### config.mk
export PLATFORM = ihp-sg13g2
export DESIGN_NAME = booth_mul_seq
export DESIGN_NICKNAME = d
export VERILOG_FILES = /design/src/rtl/booth_pkg.sv /design/src/rtl/booth_pp_gen.sv /design/src/rtl/booth_mul_seq.sv
export SDC_FILE = /design/constraint.sdc
export NUM_CORES = 1
export LEC_CHECK = 0
export BUFFER_PORTS_ARGS = -buffer_cell sg13g2_buf_2
export CAP_MARGIN = 10
export CORE_AREA = 35 35 162 165
export DETAILED_ROUTE_END_ITERATION = 12
export DIE_AREA = 0 0 197 200
export HOLD_SLACK_MARGIN = 0.12
export PLACE_DENSITY = 0.72
export SKIP_LAST_GASP = 1
export SYNTH_ARGS = -nofsm -noshare
export SYNTH_HDL_FRONTEND = slang
export SYNTH_SLANG_ARGS = --single-unit
### constraint.sdc
create_clock -name clk -period 3.7 [get_ports clk]
set_input_delay 0.74 -clock clk [delete_from_list [all_inputs] [get_ports clk]]
set_output_delay 0.74 -clock clk [all_outputs]
set_load 0.02 [all_outputs]
### src/rtl/booth_pkg.sv
`default_nettype none
// ============================================================================
//  Module      : booth_pkg
//  Description : Shared types and helpers for the radix-4 Booth multiplier:
//                sequencer state encoding, Booth digit encoding and the
//                3-bit group to digit decoder.
//  Revision    : 1.0 - initial release
// ============================================================================
package booth_pkg;

    // Sequencer states
    typedef enum logic [1:0] {
        IDLE = 2'd0,
        RUN  = 2'd1,
        DONE = 2'd2
    } state_e;

    // Radix-4 Booth digits {-2,-1,0,+1,+2}
    typedef enum logic [2:0] {
        ZERO = 3'd0,
        P1   = 3'd1,
        P2   = 3'd2,
        M1   = 3'd3,
        M2   = 3'd4
    } digit_e;

    // Group bits are {b[2i+1], b[2i], b[2i-1]}
    function automatic digit_e digit_of(input logic [2:0] grp);
        digit_e d;
        case (grp)
            3'b001, 3'b010: d = P1;
            3'b011:         d = P2;
            3'b100:         d = M2;
            3'b101, 3'b110: d = M1;
            default:        d = ZERO;
        endcase
        return d;
    endfunction

endpackage
`default_nettype wire

### src/rtl/booth_pp_gen.sv
`default_nettype none
// ============================================================================
//  Module      : booth_pp_gen
//  Description : Combinational radix-4 Booth partial-product generator.
//                pp is |digit|*A, bitwise inverted for negative digits;
//                neg_cin supplies the +1 that completes the negation, so
//                pp + neg_cin == digit*A in DW+3 bit two's complement.
//  Ports       : encode  [2:0]    Booth group {b[2i+1], b[2i], b[2i-1]}
//                a_ext   [DW+1:0] extended multiplicand
//                pp      [DW+2:0] partial product before the +1
//                neg_cin          carry-in for negative digits
//  Revision    : 1.0 - initial release
// ============================================================================
module booth_pp_gen
    import booth_pkg::*;
#(
    parameter int DW = 8
) (
    input  logic [2:0]    encode,
    input  logic [DW+1:0] a_ext,
    output logic [DW+2:0] pp,
    output logic          neg_cin
);

    logic [DW+2:0] w_a_wide;
    logic [DW+2:0] w_mag;

    // One extra sign bit so that 2*A never overflows
    assign w_a_wide = {a_ext[DW+1], a_ext};

    always_comb begin
        w_mag   = '0;
        neg_cin = 1'b0;
        case (digit_of(encode))
            P1:      w_mag = w_a_wide;
            P2:      w_mag = {w_a_wide[DW+1:0], 1'b0};
            M1: begin
                w_mag   = w_a_wide;
                neg_cin = 1'b1;
            end
            M2: begin
                w_mag   = {w_a_wide[DW+1:0], 1'b0};
                neg_cin = 1'b1;
            end
            default: w_mag = '0;
        endcase
    end

    assign pp = neg_cin ? ~w_mag : w_mag;

endmodule
`default_nettype wire

### src/rtl/booth_mul_seq.sv
`default_nettype none
// ============================================================================
//  Module      : booth_mul_seq
//  Description : Iterative radix-4 Booth multiplier. One Booth group of B is
//                consumed per cycle through a single shared partial-product
//                generator; K = DW/2+1 groups cover both signed and unsigned
//                operands (the top group supplies the unsigned correction).
//  Ports       : clk, rst            clock, synchronous active-high reset
//                flush               synchronous abort of any transaction
//                in_valid/in_ready   operand handshake (ready only in IDLE)
//                in_signed,in_a,in_b operand pair and signedness
//                out_valid/out_ready product handshake (valid only in DONE)
//                out_prod [2*DW]     product, held stable while in DONE
//                busy                high in RUN or DONE
//  Revision    : 1.0 - initial release
// ============================================================================
module booth_mul_seq
    import booth_pkg::*;
#(
    parameter int DW = 8
) (
    input  logic            clk,
    input  logic            rst,
    input  logic            flush,
    input  logic            in_valid,
    output logic            in_ready,
    input  logic            in_signed,
    input  logic [DW-1:0]   in_a,
    input  logic [DW-1:0]   in_b,
    output logic            out_valid,
    input  logic            out_ready,
    output logic [2*DW-1:0] out_prod,
    output logic            busy
);

    localparam int K  = DW / 2 + 1;
    localparam int CW = $clog2(K + 1);
    localparam int AW = DW + 2;
    localparam int PW = 2 * DW;

    state_e          r_state_q, w_state_d;
    logic [CW-1:0]   r_cnt_q,   w_cnt_d;
    logic [AW-1:0]   r_a_q,     w_a_d;
    // Multiplier with b[-1] appended at the LSB; shifts right two bits per group
    logic [AW:0]     r_b_q,     w_b_d;
    logic [PW-1:0]   r_acc_q,   w_acc_d;
    logic [PW-1:0]   r_prod_q,  w_prod_d;

    logic [AW:0]     w_pp;
    logic            w_neg_cin;
    logic [PW-1:0]   w_pp_ext;
    logic [PW-1:0]   w_term;
    logic [PW-1:0]   w_sum;
    logic            w_last;

    booth_pp_gen #(.DW(DW)) u_pp_gen (
        .encode  (r_b_q[2:0]),
        .a_ext   (r_a_q),
        .pp      (w_pp),
        .neg_cin (w_neg_cin)
    );

    // Sign-extend the partial product, add the negation carry, weight by 4^i
    assign w_pp_ext = {{(PW-AW-1){w_pp[AW]}}, w_pp};
    assign w_term   = (w_pp_ext + {{(PW-1){1'b0}}, w_neg_cin}) << {r_cnt_q, 1'b0};
    assign w_sum    = r_acc_q + w_term;
    assign w_last   = (r_cnt_q == CW'(K - 1));

    // State register
    always_ff @(posedge clk) begin
        if (rst) begin
            r_state_q <= IDLE;
        end else begin
            r_state_q <= w_state_d;
        end
    end

    // Next-state logic; flush overrides every handshake
    always_comb begin
        w_state_d = r_state_q;
        if (flush) begin
            w_state_d = IDLE;
        end else begin
            case (r_state_q)
                IDLE:    if (in_valid)  w_state_d = RUN;
                RUN:     if (w_last)    w_state_d = DONE;
                DONE:    if (out_ready) w_state_d = IDLE;
                default:                w_state_d = IDLE;
            endcase
        end
    end

    // Outputs decoded from state
    always_comb begin
        in_ready  = (r_state_q == IDLE);
        out_valid = (r_state_q == DONE);
        busy      = (r_state_q == RUN) || (r_state_q == DONE);
    end

    // Datapath next values
    always_comb begin
        w_cnt_d  = r_cnt_q;
        w_a_d    = r_a_q;
        w_b_d    = r_b_q;
        w_acc_d  = r_acc_q;
        w_prod_d = r_prod_q;
        if (flush) begin
            w_cnt_d = '0;
            w_acc_d = '0;
        end else begin
            case (r_state_q)
                IDLE: begin
                    if (in_valid) begin
                        w_a_d   = {{2{in_signed & in_a[DW-1]}}, in_a};
                        w_b_d   = {{2{in_signed & in_b[DW-1]}}, in_b, 1'b0};
                        w_acc_d = '0;
                        w_cnt_d = '0;
                    end
                end
                RUN: begin
                    w_acc_d = w_sum;
                    w_cnt_d = r_cnt_q + 1'b1;
                    w_b_d   = {2'b00, r_b_q[AW:2]};
                    // Only the completed sum ever reaches the output register
                    if (w_last) begin
                        w_prod_d = w_sum;
                    end
                end
                default: ;
            endcase
        end
    end

    always_ff @(posedge clk) begin
        if (rst) begin
            r_cnt_q  <= '0;
            r_a_q    <= '0;
            r_b_q    <= '0;
            r_acc_q  <= '0;
            r_prod_q <= '0;
        end else begin
            r_cnt_q  <= w_cnt_d;
            r_a_q    <= w_a_d;
            r_b_q    <= w_b_d;
            r_acc_q  <= w_acc_d;
            r_prod_q <= w_prod_d;
        end
    end

    assign out_prod = r_prod_q;

endmodule
`default_nettype wire

# Word-level counts from Yosys, hierarchy flattened

Index checks and enable logic that the tools add are counted.

Flip-flop bits (word level): 57
Logic and storage cells: 58

Shifts and indexed selects: 1
Bitwise gates (word level): 4
Reductions and logical operators: 14
Equal/unequal tests: 16
Add/subtract/negate cells: 3
Muxes and demuxes: 14

Operator list:

| kind                | number |
|---|---|
| $pmux 11 s2         | 2 |
| $pmux 16 s2         | 1 |
| $mux 11             | 2 |
| $add 16x16->16      | 1 |
| $mux 16             | 1 |
| $shl 16x4->16       | 1 |
| $eq 3x3->1 const B  | 5 |
| $add 11x2->12       | 1 |
| $eq 3x2->1 const B  | 4 |
| $pmux 3 s4          | 1 |
| $reduce_and 3->1    | 4 |
| $reduce_or 2->1     | 6 |
| $not 11->11         | 1 |
| $eq 3x1->1 const B  | 2 |
| $mux 2              | 3 |
| $pmux 2 s3          | 1 |
| $pmux 3 s2          | 1 |
| $ne 2x2->1 const B  | 2 |
| $add 3x1->3 const B | 1 |
| $mux 3              | 1 |
| $and 1x1->1         | 2 |
| $eq 2x1->1 const B  | 1 |
| $eq 2x2->1 const B  | 1 |
| $logic_not 2->1     | 1 |
| other kinds (6)     | 6 |

# Depth between registers and ports, before layout

Gate-level depths: netlist (run 1).

Word-level depth: 12
Mapped depth: 21

# Cells and area by module

A second synthesis (run 1) with hierarchy kept.

Cell total of the unflattened synthesis: 658
Area, all modules: 8695.6 um^2

By module, submodules not included:

| module        | cells each | instances | area each (um^2) | sequential area each (um^2) |
|---|---|---|---|---|
| booth_mul_seq | 598        | 1         | 8062.7           | 2743.4 |
| booth_pp_gen  | 60         | 1         | 632.9            | 0.0 |

# Worst setup path after synthesis (run 1)

OpenSTA, ideal clock, no wires.

Path type: reg2reg
Start: register r_b_q[0]
End: register r_prod_q[14] (netlist: out_prod[14])
Slack: 1.027 ns
Stages on the path, launching flop included: 20
Data arrival time: 2.552 ns
Cell sequence: dfrbpq_1 buf_8 xor2_1 buf_8 a22oi_1 a221oi_1 buf_4 nand3_1 xnor2_1 a221oi_1 and2_1 o21ai_1 a221oi_1 o21ai_1 buf_4 nand3_1 nand3_1 o21ai_1 and4_1 nor3_2

Longest elaborated chain between the ends: 11
Elaborated cells on any way between the ends: 23

Ends and longest elaborated chain:

| what                               | line                 | text |
|---|---|---|
| start, declared                    | booth_mul_seq.sv:45  | `logic [AW:0] r_b_q, w_b_d;` |
| start signal, assigned             | booth_mul_seq.sv:144 | `r_b_q <= w_b_d;` |
| $eq 3x3->1 (tied with other cells) | booth_pkg.sv:30      | `case (grp)` |
| $reduce_or 2->1                    | booth_pkg.sv:30      |  |
| $pmux 3 s4 *                       | booth_pkg.sv:30      |  |
| $eq 3x1->1 (tied with other cells) | booth_pp_gen.sv:34   | `case (digit_of(encode))` |
| $reduce_or 2->1 (no line)          | --                   |  |
| $pmux 11 s2                        | booth_pp_gen.sv:34   |  |
| $not 11->11                        | booth_pp_gen.sv:49   | `assign pp = neg_cin ? ~w_mag : w_mag;` |
| $mux 11                            | booth_pp_gen.sv:49   |  |
| $add 11x2->12 *                    | booth_mul_seq.sv:65  | `assign w_term = (w_pp_ext + {{(PW-1){1'b0}}, w_neg_cin}) << {r_cnt_q, 1'b0};` |
| $shl 16x4->16 *                    | booth_mul_seq.sv:65  |  |
| $add 16x16->16 *                   | booth_mul_seq.sv:66  | `assign w_sum = r_acc_q + w_term;` |
| end signal, assigned               | booth_mul_seq.sv:146 | `r_prod_q <= w_prod_d;` |
| end, declared                      | booth_mul_seq.sv:47  | `logic [PW-1:0] r_prod_q, w_prod_d;` |

Mark *: on every way between the ends. The rest lies on a longest branch, timed or not.
A chain may end at the register's enable or synchronous reset.

# Worst setup path in the final report (run 1)

Start: register r_b_q[2]
End: register r_acc_q[15]

Longest elaborated chain between the ends: 12
Elaborated cells on any way between the ends: 24

Ends and longest elaborated chain:

| what                               | line                 | text |
|---|---|---|
| $eq 3x3->1 (tied with other cells) | booth_pkg.sv:30      |  |
| $reduce_or 2->1                    | booth_pkg.sv:30      |  |
| $pmux 3 s4 *                       | booth_pkg.sv:30      |  |
| $eq 3x1->1 (tied with other cells) | booth_pp_gen.sv:34   |  |
| $reduce_or 2->1 (no line)          | --                   |  |
| $pmux 11 s2                        | booth_pp_gen.sv:34   |  |
| $not 11->11                        | booth_pp_gen.sv:49   |  |
| $mux 11                            | booth_pp_gen.sv:49   |  |
| $add 11x2->12 *                    | booth_mul_seq.sv:65  |  |
| $shl 16x4->16 *                    | booth_mul_seq.sv:65  |  |
| $add 16x16->16 *                   | booth_mul_seq.sv:66  |  |
| $pmux 16 s2 *                      | booth_mul_seq.sv:111 | `case (r_state_q)` |
| end signal, assigned               | booth_mul_seq.sv:145 | `r_acc_q <= w_acc_d;` |
| end, declared                      | booth_mul_seq.sv:46  | `logic [PW-1:0] r_acc_q, w_acc_d;` |

Marks and branches as above.

==> flow_summary_export.csv, run 1 <==
group,metric,value,unit
timing,period_share,92.0,%
worst_setup_path,crit_family,"compound AO/OA/AOI/OAI gates",
floorplan,start_util,52.8,%
floorplan,dieHeight,200,um
cts,insertion_delay,240,ps
timing,tightest_slew,380,ps
outcome,status,"completed",
power_and_ir_drop,power.total,1.21,mW
placed_design,port_buffers,40,
power_and_ir_drop,power.density,133,nW/um^2
worst_setup_path,rr_worst_depth,18,
cts,hold_buffers,0,
routing,wl,18000,um
cts,cts_tree,"done",
synth,synthCells,661,
run,cap_viol_max_count,0,
cells_and_area,area.growth.synth_to_final,8.76,%
synth,netlist_area,8350,sq um
cts,clk_pin_slew,60,ps
worst_setup_path,worst-path-buf-inv,3,
timing,slew_viol_final,0,
cells_and_area,seq_area,2740,sq um
synth,avgSynthCellArea,12.6,sq um
timing,rsz0062_at_grt,"no",
synth,yosysTopAreaCell,"dfrbpq_1",
cells_and_area,multi_input_area,4970,sq um
worst_setup_path,arrival,3520,ps
placed_design,routabilityCongestion,0.494,
routing,ant_nets,0,
cells_and_area,fin_area,9080,sq um
timing,finalHoldViolCount,0,
global_route,grt_max_degree,9,
synth,ys.flop_type,"dfrbpq_1",
floorplan,num_rows,33,
worst_setup_path,crit_cells,18,
cts,cts_buffers,9,
timing,slew-limit-headroom,84.9,%
timing,tns,0,ps
routing,drc_errors,0,
worst_setup_path,crit_path_end_kind,"flip-flop",
routing,vias,4776,
global_route,track_usage,6.02,%
cts,cts.path.max_buffers,2,
cells_and_area,utilization,57.5,%
cells_and_area,final_common_cell,"nand2_1",
worst_setup_path,crit_slowest_cell,"o21ai_1",
timing,setup_slack,296,ps
worst_setup_path,cp-start-kind,"flip-flop",
worst_setup_path,max_stage_delay,280,ps
cells_and_area,layout-drive-gt1-share,7.31,%
synth,ys_seq_elements,56,
timing,finalSetupViolCount,0,
routing,wl_per_cell,23.9,um
routing,dr.first_iter.drc_count,301,
cells_and_area,diodes,0,
synth,ys_types,33,
cells_and_area,mostFrequentLayoutCells,"nand2_1, nor2_1, a21oi_1",
routing,vias_per_cell,6.35,
routing,drt_first_pass_iters,4,
global_route,grt-ovfl-total,0,
hold_path,holdPathStages,2,
floorplan,core_area,15800,sq um
cells_and_area,final_net_count,776,
cts,root_buffer,"buf_4",
global_route,grt_pass1_wl,28700,um
floorplan,tap_cells,0,
worst_setup_path,path_cells,"buf_1 -> nor2b_1 -> nand3_1 -> a221oi_1 -> buf_2 -> buf_1 -> nand2_1 -> o21ai_1 -> a221oi_1 -> a22oi_1 -> nand4_1 -> and3_1 -> o21ai_1 -> a22oi_1 -> nor3_2 -> or3_1 -> nand4_1 -> o21ai_1",
timing,finalCriticalPeriod,3400,ps
timing,fmax,294,MHz
synth,synth_top_area_share,32.9,%
timing,finalClockSkew,7.33,ps
timing,drv_fanout,0,
worst_setup_path,cpMostUsedCell,"o21ai_1",
cts,cts_num_sinks,56,
power_and_ir_drop,p_leak,447,nW
floorplan,io_pins,41,
floorplan,die_area,39400,sq um
synth,yosysSeqAreaShare,32.9,%
power_and_ir_drop,vdd_drop_max,1.42,mV
placed_design,place_ws,313,ps
hold_path,hold_path_class,"reg2reg",
placed_design,dp_hpwl,14300,um
placed_design,placed_cell_area,8940,sq um
global_route,antenna_found_initial,0,
worst_setup_path,path_max_fanout,7,
synth,synth.area.top_cells,"dfrbpq_1, a21oi_1, nand2_1",
global_route,first_global_vias,4590,
worst_setup_path,critPathRequiredTime,3810,ps
worst_setup_path,path_class,"reg2reg",
synth,yosysWarningCount,1,
floorplan,die_w,197,um
cts,h-tree-depth,3,
cells_and_area,fillers,930,
==> through the flow <==
| stage | hold slack [ps] | std cells |
|---|---|---|
| floorplan | 272 | 716 |
| global placement | 283 | 741 |
| detailed placement | 285 | 741 |
| CTS | 300 | 750 |
| global route | 321 | 752 |
| finish | 298 | 752 |
==> sequential cells by signal, indices dropped and copies added, names as in the netlist <==
signal     cells
r_cnt_q        3
r_acc_q       16
out_prod      16
r_state_q      2
r_b_q         10
r_a_q          9
==> what timing repair did <==
action,in CTS,in global routing
setup buffers,0,2
gates resized for setup,0,0
endpoints found under the setup margin,0,2
==> metal layers <==
metal | GRT usage, % | vias to the layer above | routed length [um]
Metal1 | - | 2427 | -
Metal2 | 14.9 | 2196 | 9330
Metal3 | 9.76 | 151 | 8000
Metal4 | 0.0111 | 2 | 641
Metal5 | 0 | - | 2
==> synth_stat cells (9+ instances only) <==
cell / n
buf_1: 47
nor2b_1: 9
mux2_1: 10
inv_1: 28
and2_1: 18
nor3_1: 17
dfrbpq_1: 56
nor2_1: 85
nand2_1: 93
nand4_1: 11
a21oi_1: 81
a21o_1: 15
xnor2_1: 21
nand2b_1: 13
a221oi_1: 13
o21ai_1: 37
nand3_1: 26
xor2_1: 11
a22oi_1: 28
==> cells by family after synthesis <==
| group | count (synthesis) | synth area share, % |
|---|---|---|
| xor gates and xnor gates | 32 | 5.56 |
| and+or+nand+nor | 303 | 30.3 |
| other | 1 | 0.0869 |
| buffers and inverters | 84 | 7.54 |
| AOI/OAI and AO/OA | 174 | 21.0 |
| DFF | 56 | 32.9 |
| muxes | 11 | 2.63 |
==> layout make-up <==
type / instances / share of cell area (%)
multi-input combinational: 520 / 54.7
timing repair buffer: 83 / 7.47
inverter: 28 / 1.68
tie: 56 / 4.47
clock buffer: 9 / 1.44
sequential: 56 / 30.2
==> power by group <==
group	switching [mW]	internal (mW)
sequential	0.00782	0.827
clock	0.135	0.0901
combinational	0.0929	0.0537
==> worst reg2reg max path, delay by kind of cell, from the launching register on <==
kind                   cells  stage delay (ps)
and+or+nand+nor            8             1320
DFF                        1              210
buffers and inverters      3              420
AOI/OAI and AO/OA          7             1340
==> final timing paths <==
check                                 start     endpoint  slack, ps
worst max register to register     r_b_q[2]  r_acc_q[15]        300
worst max-delay path               r_b_q[2]  r_acc_q[15]        300
worst min register to register  out_prod[2]  out_prod[2]        300
worst min-delay path            out_prod[2]  out_prod[2]        300
(Power assumes the default switching activity.)
==> run 2, diff against run 1 <==
CORE_AREA = 35 35 173 176   (was 35 35 162 165)
DIE_AREA = 0 0 208 211   (was 0 0 197 200)
PLACE_DENSITY = default   (was 0.72)
==> flow_summary_export.csv, run 2 (same netlist as run 1, synthesis figures left out) <==
group,metric,value,unit
hold_path,min-delay-start,"out_prod[2]",
worst_setup_path,rr_startpoint,"r_b_q[1]",
power_and_ir_drop,vdd_drop_max,2.28,mV
cells_and_area,layout-drive-gt1-share,7.04,%
placed_design,dp.cells,742,
placed_design,dp_hpwl,14700,um
cells_and_area,fin_area,9090,sq um
timing,tightest_slew,381,ps
routing,dr.first_iter.drc_count,315,
power_and_ir_drop,p_leak,624,nW
floorplan,dieHeight,211,um
worst_setup_path,arrival,3420,ps
timing,finalHoldViolCount,0,
global_route,grt-ovfl-total,0,
routing,vias_per_cell,6.26,
hold_path,hold_path_class,"reg2reg",
routing,wl,18100,um
floorplan,tap_cells,0,
cts,h-tree-depth,3,
cts,insertion_delay,240,ps
global_route,antenna_found_initial,0,
worst_setup_path,path_class,"reg2reg",
routing,route.metal4.wl,603,um
cts,cts_num_sinks,56,
timing,finalSetupViolCount,0,
global_route,track_usage,5.50,%
routing,ant_nets,0,
cells_and_area,area.growth.synth_to_final,8.80,%
routing,drt_first_pass_iters,4,
routing,wl_metal2,9670,um
floorplan,die_w,208,um
timing,period_share,89.0,%
global_route,first_global_vias,4564,
power_and_ir_drop,p_seq_share,69.5,%
timing,fmax,304,MHz
cts,hold_buffers,0,
cts,cts_buffers,9,
timing,finalCriticalPeriod,3290,ps
power_and_ir_drop,p_sw,0.231,mW
cells_and_area,diodes,0,
outcome,status,"completed",
worst_setup_path,cp-start-kind,"flip-flop",
routing,wl_per_cell,24.1,um
timing,finalClockSkew,9.18,ps
timing,rsz0062_at_grt,"no",
power_and_ir_drop,p_int,0.971,mW
timing,slew-limit-headroom,84.8,%
cells_and_area,fillers,1196,
timing,drv_fanout,0,
cts,root_buffer,"buf_4",
run,cap_viol_max_count,0,
cells_and_area,final_cells,753,
worst_setup_path,cp-startpoint,"r_b_q[1]",
power_and_ir_drop,power.density,132,nW/um^2
cells_and_area,final_net_count,777,
cells_and_area,final_common_cell,"nand2_1",
floorplan,die_area,43900,sq um
cts,cts_tree,"done",
power_and_ir_drop,swShare,19.2,%
floorplan,num_rows,36,
power_and_ir_drop,clock_power_share,18.4,%
routing,drc_errors,0,
floorplan,start_util,44.6,%
timing,tns,0,ps
timing,slew_viol_final,0,
routing,vias,4712,
cts,clk_pin_slew,60,ps
routing,wl_metal3,7860,um
placed_design,port_buffers,40,
power_and_ir_drop,combPwrFrac,12.1,%
worst_setup_path,path_max_fanout,8,
cts,cts.path.max_buffers,2,
placed_design,placed_cell_area,8940,sq um
floorplan,core_area,18700,sq um
worst_setup_path,crit_path_end_kind,"flip-flop",
floorplan,io_pins,41,
global_route,grt_pass1_wl,28800,um
placed_design,routabilityCongestion,0.493,
worst_setup_path,critPathRequiredTime,3830,ps
cells_and_area,mostFrequentLayoutCells,"nand2_1, nor2_1, a21oi_1",
global_route,grt_max_degree,9,
-- run 2: cell types whose count changed in the layout (fill, tap and decap cells not counted), sizes merged --
cell  before  now
buf       92   93
-- run 2: timing repair --
action / CTS / global route
endpoints found under the hold margin: 0 / 0
resized for setup: 0 / 0
setup endpoints to repair: 0 / 2
setup buffers: 0 / 2
-- run 2: power groups by stage --
stage	Combinational (mW)	Sequential [mW]	Clock [mW]
detailed placement	0.143	0.848	0
CTS	0.144	0.835	0.233
global placement	0.140	0.847	0
global route	0.162	0.834	0.255
floorplan	0.113	0.843	0
finish	0.146	0.836	0.221
-- run 2: layer usage --
metal | GRT usage [%] | up-vias | share of wire (%)
Metal4 | 0 | 0 | 3.3
Metal3 | 8.85 | 129 | 43
Metal5 | 0 | - | 0
Metal1 | - | 2429 | -
Metal2 | 13.6 | 2154 | 53
-- run 2: path summary, 6_finish.rpt --
check | endpoint | slack, ps | cells after the start
worst min-delay path | out_prod[2] | 300 | 2
worst min register to register | out_prod[2] | 300 | 2
worst max-delay path | out_prod[14] | 410 | 17
worst max register to register | out_prod[14] | 410 | 17
-- run 2: worst max-delay path, cell delays in order, from the launching register on --
cell	delay [ps]
dfrbpq_1	240
buf_1	180
or2_1	120
buf_1	150
nor4_1	70
a221oi_1	250
nand2b_1	180
o21ai_1	170
a221oi_1	300
and2_1	160
o21ai_1	70
a221oi_1	250
o21ai_1	250
nand3_1	100
nand3_1	190
o21ai_1	250
and4_1	220
nor3_2	40
-- run 2: area by class of cell --
type                            instances  area [sq um]  area share [%]
Clock buffer                            9           131            1.44
Timing Repair Buffer                   84           682            7.51
Sequential cell                        56          2740            30.2
Inverter                               28           152            1.68
Multi-Input combinational cell        520          4970            54.7
Tie cell                               56           406            4.47
-- run 2: through the flow --
| step | hold slack, ps | utilization (%) | power [mW] | worst slack, ps |
|---|---|---|---|---|
| detailed placement | 289 | 47.7 | 0.991 | 364 |
| floorplan | 272 | - | 0.956 | 1030 |
| finish | 302 | 48.5 | 1.20 | 406 |
| CTS | 305 | 48.4 | 1.21 | 333 |
| global route | 318 | 48.5 | 1.25 | 98.0 |
| global placement | 285 | 47.7 | 0.987 | 558 |
==> run 3, diff against run 2 <==
CTS_BUF_LIST = sg13g2_buf_8   (was default)
==> flow_summary_export.csv, run 3 (same netlist as run 1, synthesis figures left out) <==
group,metric,value,unit
outcome,status,"completed",
global_route,grt_pass1_wl,28900,um
floorplan,core_area,18700,sq um
placed_design,routabilityCongestion,0.493,
placed_design,port_buffers,40,
timing,rsz0062_at_grt,"no",
worst_setup_path,cpMostUsedCell,"o21ai_1",
routing,dr.first_iter.drc_count,260,
global_route,globalRoutemetal3Util,8.88,%
floorplan,num_rows,36,
cts,cts_buffers,9,
cts,hold_buffers,0,
cells_and_area,diodes,0,
timing,slew_viol_final,0,
power_and_ir_drop,power.density,143,nW/um^2
timing,finalHoldViolCount,0,
cts,cts_num_sinks,56,
run,cap_viol_max_count,0,
timing,finalSetupViolCount,0,
global_route,grt_max_degree,9,
global_route,metal2_usage,13.6,%
global_route,metal4_usage,0,%
cells_and_area,fillers,1192,
global_route,gr-max-usage-layer,"Metal2",
floorplan,die_area,43900,sq um
floorplan,start_util,44.6,%
cells_and_area,fin_area,9170,sq um
worst_setup_path,crit_family,"compound AO/OA/AOI/OAI gates",
timing,tns,0,ps
cts,clk_pin_slew,30,ps
floorplan,tap_cells,0,
worst_setup_path,path_max_fanout,8,
timing,period_share,89.1,%
worst_setup_path,crit_slowest_cell,"a221oi_1",
global_route,antenna_found_initial,0,
worst_setup_path,critPathRequiredTime,3760,ps
timing,finalCriticalPeriod,3300,ps
routing,drt_first_pass_iters,4,
global_route,grt-ovfl-total,0,
routing,vias_per_cell,6.26,
cells_and_area,layout-drive-gt1-share,7.04,%
timing,tightest_slew,377,ps
timing,slew-limit-headroom,85.0,%
timing,finalClockSkew,3.81,ps
global_route,track_usage,5.52,%
routing,drc_errors,0,
routing,wl,18200,um
worst_setup_path,arrival,3360,ps
floorplan,io_pins,41,
placed_design,placed_cell_area,8940,sq um
power_and_ir_drop,p_leak,622,nW
cells_and_area,final_net_count,777,
worst_setup_path,max_stage_delay,300,ps
power_and_ir_drop,vdd_drop_max,1.81,mV
cts,cts.path.max_buffers,2,
timing,fmax,303,MHz
worst_setup_path,path_cells,"buf_1 -> or2_1 -> buf_1 -> nor4_1 -> a221oi_1 -> nand2b_1 -> o21ai_1 -> a221oi_1 -> and2_1 -> o21ai_1 -> a221oi_1 -> o21ai_1 -> nand3_1 -> nand3_1 -> o21ai_1 -> and4_1 -> nor3_2",
cts,h-tree-depth,3,
cts,cts_tree,"done",
timing,drv_fanout,0,
global_route,first_global_vias,4570,
routing,vias,4716,
floorplan,dieHeight,211,um
cells_and_area,final_common_cell,"nand2_1",
cts,insertion_delay,180,ps
cts,postCtsSetupBuffers,0,
hold_path,hold_path_class,"reg2reg",
cells_and_area,area.growth.synth_to_final,9.78,%
worst_setup_path,cp-start-kind,"flip-flop",
cts,ctsResizeCount,0,
placed_design,dp_hpwl,14700,um
worst_setup_path,path_class,"reg2reg",
worst_setup_path,worst-path-buf-inv,2,
routing,ant_nets,0,
worst_setup_path,crit_path_end_kind,"flip-flop",
cts,root_buffer,"buf_8",
cells_and_area,mostFrequentLayoutCells,"nand2_1, nor2_1, a21oi_1",
floorplan,die_w,208,um
routing,wl_per_cell,24.1,um
run 3: cell types whose count changed in the layout (fill, tap and decap cells not counted):
cell | previous run | this run
buf_8 | 0 | 9
buf_4 | 9 | 0
run 3: layer usage:
| layer | wire length [um] | share of wire (%) |
|---|---|---|
| Metal5 | 0 | 0 |
| Metal4 | 519 | 2.9 |
| Metal3 | 7860 | 43 |
| Metal2 | 9790 | 54 |
run 3: final timing paths:
path	start	endpoint	slack (ps)	cells after the start
setup reg to reg	r_b_q[1]	out_prod[14]	400	17
setup / recovery	r_b_q[1]	out_prod[14]	400	17
hold / removal	out_prod[7]	out_prod[7]	300	2
hold reg to reg	out_prod[7]	out_prod[7]	300	2
run 3: layout make-up:
class	count	area (sq um)	share of cell area [%]
Tie cell	56	406	4.43
Inverter	28	152	1.66
Timing Repair Buffer	84	682	7.44
Clock buffer	9	212	2.32
Multi-Input combinational cell	520	4970	54.2
Sequential cell	56	2740	29.9
run 3: worst reg2reg max path, stage delays in order (launching register included):
cell      delay (ps)
dfrbpq_1         230
buf_1            180
or2_1            120
buf_1            150
nor4_1            70
a221oi_1         260
nand2b_1         180
o21ai_1          160
a221oi_1         300
and2_1           160
o21ai_1           70
a221oi_1         250
o21ai_1          250
nand3_1          100
nand3_1          190
o21ai_1          240
and4_1           220
nor3_2            40
run 3: power breakdown:
| group | switching (mW) | internal (mW) |
|---|---|---|
| clock network | 0.149 | 0.179 |
| registers | 0.00815 | 0.832 |
| logic | 0.0921 | 0.0536 |
| total | 0.250 | 1.06 |
run 3: through the flow:
| stage | instances | worst slack, ps | power (mW) | utilization (%) | hold slack, ps |
|---|---|---|---|---|---|
| 2_1_floorplan | 716 | 1030 | 0.956 | - | 272 |
| 3_3_place_gp | 742 | 558 | 0.987 | 47.7 | 285 |
| 3_5_place_dp | 742 | 364 | 0.991 | 47.7 | 289 |
| 4_1_cts | 751 | 336 | 1.32 | 48.8 | 299 |
| 5_1_grt | 753 | 104 | 1.36 | 48.9 | 311 |
| 6_report | 753 | 401 | 1.31 | 48.9 | 298 |
